$ cat config.mk
export PLATFORM = asap7
export DESIGN_NAME = signal_conditioner
export DESIGN_NICKNAME = d
export VERILOG_FILES = /design/src/rtl/signal_conditioner_pkg.sv /design/src/rtl/sig_glitch_filter.sv /design/src/rtl/signal_conditioner.sv
export SDC_FILE = /design/constraint.sdc
export NUM_CORES = 1
export LEC_CHECK = 0
export ABC_AREA = 1
export BUFFER_PORTS_ARGS = -buffer_cell BUFx2_ASAP7_75t_R
export CAP_MARGIN = 20
export CORE_ASPECT_RATIO = 1.4
export CORE_MARGIN = 1
export CORE_UTILIZATION = 41
export CORNER = BC
export DETAILED_ROUTE_END_ITERATION = 7
export GPL_ROUTABILITY_DRIVEN = 0
export PLACE_DENSITY = 0.68
export SYNTH_ARGS = -nofsm -noshare
export SYNTH_HDL_FRONTEND = slang
export SYNTH_SLANG_ARGS = --single-unit
$ cat constraint.sdc
# times in ps, capacitances in fF
create_clock -name clk_i -period 850 [get_ports clk_i]
set_input_delay 42.5 -clock clk_i [delete_from_list [all_inputs] [get_ports clk_i]]
set_output_delay 42.5 -clock clk_i [all_outputs]
set_load 1 [all_outputs]
$ cat src/rtl/signal_conditioner_pkg.sv
// ----------------------------------------------------------------------------
// signal_conditioner_pkg: register map, field positions and reset values. Rev 1.0
// ----------------------------------------------------------------------------
`default_nettype none

package signal_conditioner_pkg;

  localparam logic [31:0] SC_BASE_ADDR_DEFAULT = 32'h0000_0300;

  typedef enum logic [1:0] {
    REG_CTRL     = 2'd0,
    REG_DIV      = 2'd1,
    REG_EDGE_CNT = 2'd2,
    REG_CLEAR    = 2'd3
  } reg_off_e;

  localparam int CTRL_EN_BIT   = 0;
  localparam int CTRL_FILT_LSB = 4;
  localparam int FILT_W        = 4;
  localparam int DIV_W         = 16;

  localparam logic [DIV_W-1:0] DIV_RESET = 16'd1;

  // A divider of zero behaves as a divider of one.
  function automatic logic [DIV_W-1:0] eff_div(input logic [DIV_W-1:0] div);
    return (div == '0) ? 16'd1 : div;
  endfunction

endpackage

`default_nettype wire

$ cat src/rtl/sig_glitch_filter.sv
// ----------------------------------------------------------------------------
// sig_glitch_filter: 2-flop synchroniser plus run-length glitch filter. Rev 1.0
// ----------------------------------------------------------------------------
`default_nettype none

module sig_glitch_filter
  import signal_conditioner_pkg::*;
(
  input  logic              clk_i,
  input  logic              rst_i,
  input  logic              raw,
  input  logic [FILT_W-1:0] filt_len,
  output logic              level
);

  logic              sync1;
  logic              sync2;
  logic [FILT_W-1:0] run_cnt;

  // level follows sync2 only after filt_len+1 consecutive disagreeing samples;
  // >= keeps the filter sane if filt_len is lowered mid-run.
  always_ff @(posedge clk_i) begin
    if (rst_i) begin
      sync1   <= 1'b0;
      sync2   <= 1'b0;
      level   <= 1'b0;
      run_cnt <= '0;
    end else begin
      sync1 <= raw;
      sync2 <= sync1;
      if (sync2 == level) begin
        run_cnt <= '0;
      end else if (run_cnt >= filt_len) begin
        level   <= sync2;
        run_cnt <= '0;
      end else begin
        run_cnt <= run_cnt + 1'b1;
      end
    end
  end

endmodule

`default_nettype wire

$ cat src/rtl/signal_conditioner.sv
// ----------------------------------------------------------------------------
// signal_conditioner: Wishbone-controlled edge counter and prescaler. Rev 1.0
// ----------------------------------------------------------------------------
`default_nettype none

module signal_conditioner
  import signal_conditioner_pkg::*;
#(
  parameter logic [31:0] BASE_ADDR = SC_BASE_ADDR_DEFAULT
) (
  input  logic        clk_i,
  input  logic        rst_i,
  input  logic [31:0] addr_i,
  input  logic [31:0] dat_i,
  output logic [31:0] dat_o,
  input  logic        we_i,
  input  logic [3:0]  sel_i,
  input  logic        cyc_i,
  input  logic        stb_i,
  input  logic        lock_i,
  output logic        ack_o,
  output logic        err_o,
  output logic        rty_o,
  input  logic        tagn_i,
  input  logic        tagn_o,
  input  logic        signal_raw,
  output logic        signal_out,
  output logic        edge_pulse_o
);

  logic              ctrl_en;
  logic [FILT_W-1:0] filt_len;
  logic [DIV_W-1:0]  div;
  logic [31:0]       edge_cnt;
  logic [31:0]       edge_cnt_nxt;
  logic [DIV_W-1:0]  presc_cnt;
  logic [DIV_W-1:0]  presc_nxt;
  logic              out_q;
  logic              out_nxt;
  logic              level;
  logic              level_q;
  logic              ack_q;
  logic [31:0]       dat_q;
  logic [31:0]       rdata;
  reg_off_e          off;
  logic              hit;
  logic              access;
  logic              wr_ctrl;
  logic              wr_div;
  logic              wr_clear;

  sig_glitch_filter u_filter (
    .clk_i    (clk_i),
    .rst_i    (rst_i),
    .raw      (signal_raw),
    .filt_len (filt_len),
    .level    (level)
  );

  assign off      = reg_off_e'(addr_i[3:2]);
  assign hit      = cyc_i & stb_i & (addr_i[31:4] == BASE_ADDR[31:4]);
  // One access per ack: a held strobe gets a fresh access only after the ack cycle.
  assign access   = hit & ~ack_q;
  assign wr_ctrl  = access & we_i & (off == REG_CTRL);
  assign wr_div   = access & we_i & (off == REG_DIV);
  assign wr_clear = access & we_i & (off == REG_CLEAR);

  assign edge_pulse_o = level & ~level_q & ctrl_en;
  assign signal_out   = out_q & ctrl_en;
  assign ack_o        = ack_q;
  assign dat_o        = dat_q;
  assign err_o        = 1'b0;
  assign rty_o        = 1'b0;

  always_comb begin
    edge_cnt_nxt = edge_cnt;
    presc_nxt    = presc_cnt;
    out_nxt      = out_q;
    if (edge_pulse_o) begin
      edge_cnt_nxt = edge_cnt + 32'd1;
      if (presc_cnt == eff_div(div) - 16'd1) begin
        presc_nxt = '0;
        out_nxt   = ~out_q;
      end else begin
        presc_nxt = presc_cnt + 16'd1;
      end
    end
    if (wr_div) begin
      presc_nxt = '0;
      out_nxt   = out_q;
    end
    // Clear beats a coincident edge.
    if (wr_clear) begin
      edge_cnt_nxt = '0;
      presc_nxt    = '0;
      out_nxt      = out_q;
    end
    if (!ctrl_en) begin
      out_nxt = 1'b0;
    end
  end

  always_comb begin
    rdata = '0;
    case (off)
      REG_CTRL: begin
        rdata[CTRL_EN_BIT]               = ctrl_en;
        rdata[CTRL_FILT_LSB +: FILT_W]   = filt_len;
      end
      REG_DIV:      rdata[DIV_W-1:0] = div;
      REG_EDGE_CNT: rdata            = edge_cnt;
      default:      rdata            = '0;
    endcase
  end

  always_ff @(posedge clk_i) begin
    if (rst_i) begin
      ctrl_en   <= 1'b0;
      filt_len  <= '0;
      div       <= DIV_RESET;
      edge_cnt  <= '0;
      presc_cnt <= '0;
      out_q     <= 1'b0;
      level_q   <= 1'b0;
      ack_q     <= 1'b0;
      dat_q     <= '0;
    end else begin
      ack_q     <= access;
      dat_q     <= (access & ~we_i) ? rdata : 32'd0;
      level_q   <= level;
      edge_cnt  <= edge_cnt_nxt;
      presc_cnt <= presc_nxt;
      out_q     <= out_nxt;
      if (wr_ctrl && sel_i[0]) begin
        ctrl_en  <= dat_i[CTRL_EN_BIT];
        filt_len <= dat_i[CTRL_FILT_LSB +: FILT_W];
      end
      if (wr_div && sel_i[0]) begin
        div[7:0] <= dat_i[7:0];
      end
      if (wr_div && sel_i[1]) begin
        div[15:8] <= dat_i[15:8];
      end
    end
  end

  logic unused_ok;
  assign unused_ok = &{1'b0, lock_i, tagn_i, tagn_o, addr_i[1:0], dat_i[31:16],
                       dat_i[3:1], sel_i[3:2]};

endmodule

`default_nettype wire

==> results.cfg, run 1 <==
[clocking]
cts_hold_buf = 1
cts_resized = 0
cts_buffer_depth = 2
cts_buffers = 9
cts-root-buf = BUFx4
path_clk_slew_ps = 27
h-tree-depth = 3
worstSkewPairLatency_ps = 53
cts_tree = built
cts_num_sinks = 111
cts_setup_buffers = 0

[critical_path]
critPathCaptureType = flip-flop
reg2reg_from = div[5]$_SDFFE_PP0P_
max_stage_delay_ps = 78
path_cells = NAND2x1, NOR2x2, NAND2x2, OAI21x1, NOR2x2, INVx2, NAND2x1, NAND2x1, NAND2x1, NOR2x1, NAND3x1, NOR2x1, AO21x1, NOR2x1
rr_worst_depth = 14
cp_data_required_time_ps = 890
path_class = reg -> reg
rr_endpoint = presc_cnt[15]$_SDFFE_PP0P_
worstPathArrival_ps = 438
reg2reg_slack_ps = 452
critPathSlowestCell = AO21x1
start_kind = flip-flop
critPathMostFrequentCell = NAND2x1
cp_max_fo = 16

[grt]
grt_max_degree = 23
grt_pass1_wl_um = 2590
grt_overflow = 0
grt.total_usage_pct = 7.10
grt_pass1_vias = 5645

[sta]
min_period_ps = 398
drv_slew = 0
final-hold-violation-count = 0
setup_viol = 0
finalCritPeriodShare_pct = 46.8
fin_skew_ps = 4.62
worstMarginPinSlew_ps = 215
max_slew_margin_pct = 32.8
rsz0062_at_grt = no
fmax_ghz = 2.52
setup-tns-final_ps = 0

[logic_synthesis]
ys.warnings.count = 1
syn_inst = 721
avgSynthCellArea_um2 = 0.123
ys_ff_latch = 111
ys_seq_area_share_pct = 36.4
yosysMostFrequentCell = INVx1
synth-async-reset-ratio_pct = 0
ys.flop_type = DFFHQNx1
synth_common_cells = 129 x INVx1, 111 x DFFHQNx1, 90 x NOR2x1
synth_cell_type_count = 38
synth.largest_area_cell = DFFHQNx1
synth_top_area_share_pct = 36.4
netlist_top_cells_area = DFFHQNx1 36%, NOR2x1 8.9%, NAND2x1 7.7%
netlist_area_um2 = 88.9

[outcome]
status = finished clean

[finish]
multi_input_area_um2 = 48.9
nNetsFinal = 881
area_delta_synth_final_pct = 12.7
diodes = 0
fillers = 1192
final_cells = 937
drive_gt1_share_pct = 26.1
seq_area_um2 = 32.4

[power_and_ir_drop]
total_power_w = 0.000342
power_density_nw_per_um2 = 3420
power.switching_w = 0.0000897
p_clk_share_pct = 37.6
combPwrFrac_pct = 5.2
peakVddDrop_mv = 1.07
seqPwrFrac_pct = 57.2
p_sw_share_pct = 26.2
p_int_w = 0.000253
p_leak_nw = 59.7

[place]
place_hpwl_um = 1310
port_buffers = 88
place_inst = 917

[route]
drt_iter0_drc = 66
ant_nets = 0
num_vias = 5795
avgRoutedWirePerCell_um = 1.72
vias_per_cell = 6.18
wirelength_um = 1610
drt-m2-wl_um = 597
route.detailed.drc = 0
wl_m3_um = 864
firstDrtPassIters = 4
wl_m4_um = 95

[floorplan]
core_area_um2 = 214
initial_core_util_pct = 41.6
die-area_um2 = 281
rows = 64
fp.dieH_um = 19.4
io_pins = 114
die_w_um = 14.4

[min_path]
hp-start = dat_i[7]
hp-class = in -> reg
min_to = div[7]$_SDFFE_PP0P_
hold_depth = 3

[flow_run]
drv_cap = 0
[cells by family (layout without fill, tap and decap cells)]
logic type	count (synthesis)	count (layout)	synth area share (%)
DFF	111	111	36.4
buffers and inverters	151	238	8.51
xor gates and xnor gates	32	32	5.84
other	1	2	0.0492
and+or+nand+nor	305	305	33.2
AOI/OAI and AO/OA	121	121	16.0
[state kept, by name, indices dropped and copies added, names as in the netlist]
register / flops
ack_o: 1
ctrl_en: 1
dat_o: 32
div: 16
edge_cnt: 32
filt_len: 4
level_q: 1
out_q: 1
presc_cnt: 16
u_filter.level: 1
u_filter.run_cnt: 4
u_filter.sync1: 1
u_filter.sync2: 1
[cells in the final DEF (no fill, tap or decap), drive strengths merged, types with 8 or more instances in the layout]
master,netlist,final
OA21,12,12
NOR3,9,9
NAND3,9,9
XOR2,28,28
OR4,23,23
OA211,12,12
AOI21,22,22
NOR2,103,103
AND2,24,24
BUF,21,102
DFFHQN,111,111
INV,130,133
AO21,23,23
AND3,39,39
OAI21,27,27
OA22,8,8
NAND2,79,79
[layout make-up]
cell class                      instances  share of cell area [%]
Inverter                              130                    5.69
Clock buffer                           10                    1.35
Tap cell                              128                    3.72
Clock inverter                          6                    1.35
Tie cell                                2                  0.0873
Timing Repair Buffer                   92                    6.69
Sequential cell                       111                    32.3
Multi-Input combinational cell        458                    48.8
[per-layer routing]
metal / up-vias / part of all wire, % / track usage [%]
M2: 3080 / 37 / 14.0
M4: 54 / 5.9 / 1.77
M3: 192 / 54 / 15.9
M7: - / 0 / 0
M6: 0 / 0 / 0
M1: 2469 / - / -
M5: 0 / 3.5 / 2.62
[power groups by stage]
stage / Sequential (W) / Clock (W) / Combinational [W]
6_report: 0.000196 / 0.000129 / 0.0000176
2_1_floorplan: 0.000204 / 0 / 0.00000978
4_1_cts: 0.000196 / 0.000131 / 0.0000173
3_3_place_gp: 0.000204 / 0 / 0.0000171
3_5_place_dp: 0.000204 / 0 / 0.0000172
5_1_grt: 0.000196 / 0.000137 / 0.0000184
[worst max path at each step]
stage,to,cells past startpoint,startpoint
finish,presc_cnt[15]$_SDFFE_PP0P_,14,div[5]$_SDFFE_PP0P_
global route,presc_cnt[13]$_SDFFE_PP0P_,14,div[5]$_SDFFE_PP0P_
CTS,presc_cnt[0]$_SDFFE_PP0P_,13,div[9]$_SDFFE_PP0P_
detailed placement,presc_cnt[4]$_SDFFE_PP0P_,14,div[9]$_SDFFE_PP0P_
global placement,presc_cnt[4]$_SDFFE_PP0P_,14,div[9]$_SDFFE_PP0P_
floorplan,presc_cnt[10]$_SDFFE_PP0P_,16,div[5]$_SDFFE_PP0P_
[critical path: cells and delay by family (launching register included)]
kind	cells	cell delay [ps]
buf+inv	1	7
compound gates	2	112
flops	1	58
simple gates	11	182
[through the flow]
stage / setup slack [ps] / hold slack (ps) / instance area [um^2] / util [%]
6_report: 452 / 2.98 / 100 / 46.9
3_3_place_gp: 460 / 33.7 / 97.2 / 45.5
2_1_floorplan: 537 / 32.8 / 89.0 / -
4_1_cts: 458 / 0.127 / 100 / 46.8
5_1_grt: 440 / 1.09 / 100 / 46.9
3_5_place_dp: 459 / 33.5 / 97.2 / 45.5
Power figures use the tool's default switching activity.
==> inputs of run 2 (changes only) <==
==> constraint.sdc (replaced) <==
# times in ps, capacitances in fF
create_clock -name clk_i -period 394 [get_ports clk_i]
set_input_delay 19.7 -clock clk_i [delete_from_list [all_inputs] [get_ports clk_i]]
set_output_delay 19.7 -clock clk_i [all_outputs]
set_load 1 [all_outputs]
==> results.cfg, run 2 (synthesis results as in run 1) <==
[power_and_ir_drop]
p_leak_nw = 62.4
peakVddDrop_mv = 2.82
power_density_nw_per_um2 = 7310
total_power_w = 0.000756

[route]
drt_iter0_drc = 159
firstDrtPassIters = 4
wl_m3_um = 890
vias_per_cell = 6.19
wl_m4_um = 100
drt-m2-wl_um = 595
ant_nets = 0
num_vias = 6049
wirelength_um = 1630
avgRoutedWirePerCell_um = 1.67
route.detailed.drc = 0

[sta]
max_slew_margin_pct = 54.8
setup_viol = 0
finalCritPeriodShare_pct = 89.9
min_period_ps = 354
rsz0062_at_grt = no
fin_skew_ps = 4.47
whs_ps = 2.80
fmax_ghz = 2.82
setup-tns-final_ps = 0
final-hold-violation-count = 0
worstMarginPinSlew_ps = 145
drv_slew = 0

[floorplan]
rows = 64
io_pins = 114
initial_core_util_pct = 41.6
die-area_um2 = 281
die_w_um = 14.4
core_area_um2 = 214
fp.dieH_um = 19.4

[grt]
grt_pass1_vias = 5881
grt_overflow = 0
grt_pass1_wl_um = 2640
grt.total_usage_pct = 7.21
grt_max_degree = 23

[place]
place_hpwl_um = 1320
place_area_um2 = 98.1
port_buffers = 88

[critical_path]
critPathCaptureType = flip-flop
path_class = reg -> reg
worstPathArrival_ps = 395
start_kind = flip-flop
critPathSlowestCell = DFFHQNx1
cp_data_required_time_ps = 435
path_cells = NAND2x1, NOR2x2, NAND2x2, OAI21x1, NOR3x1, NAND2x1, XOR2x2, NAND2x1, NOR2x1, NAND2x1, NOR2x1, AO21x1, BUFx6f, NOR2x1
cp_max_fo = 11
critPathMostFrequentCell = NAND2x1
max_stage_delay_ps = 55

[finish]
layout_common_cells = 129 x INVx1, 125 x BUFx2, 111 x DFFHQNx1
mostFrequentLayoutCell = INVx1
nNetsFinal = 922
fillers = 1080
drive_gt1_share_pct = 29.6
diodes = 0
area_delta_synth_final_pct = 16.3
stdcell_area_um2 = 103

[clocking]
cts_resized = 0
cts_buffers = 9
cts_tree = built
path_clk_slew_ps = 23
cts_buffer_depth = 2
cts-root-buf = BUFx4
h-tree-depth = 3
worstSkewPairLatency_ps = 52
cts_num_sinks = 111

[flow_run]
drv_cap = 0

[outcome]
status = finished clean

[min_path]
hp-class = in -> reg
-- run 2: cell count changes in the layout (fill, tap and decap cells not counted), moves of 2 or more --
cell          before  now
BUFx2             92  125
BUFx3              0    8
CKINVDCx5p33       0    2
INVx6              2    0
-- run 2: routing by layer --
metal	share of wire, %	track usage (%)
M2	36	14.0
M3	55	16.5
M4	6.1	2.00
M5	2.8	2.06
M6	0	0
M7	0	0
-- run 2: final timing paths --
check                                  from  slack, ps                    endpoint  cells after the start
hold / removal                    addr_i[2]          3         dat_o[7]$_SDFF_PP0_                      3
setup / recovery        div[6]$_SDFFE_PP0P_         40  presc_cnt[15]$_SDFFE_PP0P_                     14
hold reg to reg   u_filter.sync1$_SDFF_PP0_         33   u_filter.sync2$_SDFF_PP0_                      1
setup reg to reg        div[6]$_SDFFE_PP0P_         40  presc_cnt[15]$_SDFFE_PP0P_                     14
-- run 2: final cells by class --
cell class / instances / area (um^2) / area share, %
clock inverter: 3 / 0.714 / 0.691
tap: 128 / 3.73 / 3.61
timing repair buffer: 133 / 9.89 / 9.56
multi-input combinational: 458 / 48.9 / 47.3
inverter: 130 / 5.70 / 5.51
clock buffer: 13 / 1.98 / 1.92
tie: 2 / 0.0875 / 0.0846
sequential: 111 / 32.4 / 31.3
-- run 2: power by group --
| part | internal, W | switching (W) | total [W] | leakage (nW) |
|---|---|---|---|---|
| clock network | 0.000138 | 0.000150 | 0.000288 | 1.97 |
| logic | 0.0000214 | 0.0000242 | 0.0000456 | 42.2 |
| registers | 0.000422 | 0.000000576 | 0.000422 | 18.3 |
-- run 2: critical path: cells and delay by family (launching register included) --
family | cells | cell delay, ps
flip-flops | 1 | 55
AND/OR/NAND/NOR | 10 | 150
buffers and inverters | 1 | 27
AO/OA/AOI/OAI | 2 | 77
XOR/XNOR | 1 | 22
-- run 2: stage by stage --
step	std cells	worst slack [ps]	utilization (%)
3_5_place_dp	926	43.1	45.9
6_report	978	40.0	48.4
2_1_floorplan	722	81.0	-
5_1_grt	978	22.5	48.4
3_3_place_gp	926	45.5	45.9
4_1_cts	978	41.7	48.4
-- run 2: what timing repair did --
item / in CTS / in global routing
hold buffers: 36 / 0
endpoints found under the setup margin: 0 / 0
setup buffers: 0 / 0
hold endpoints to repair: 26 / 0
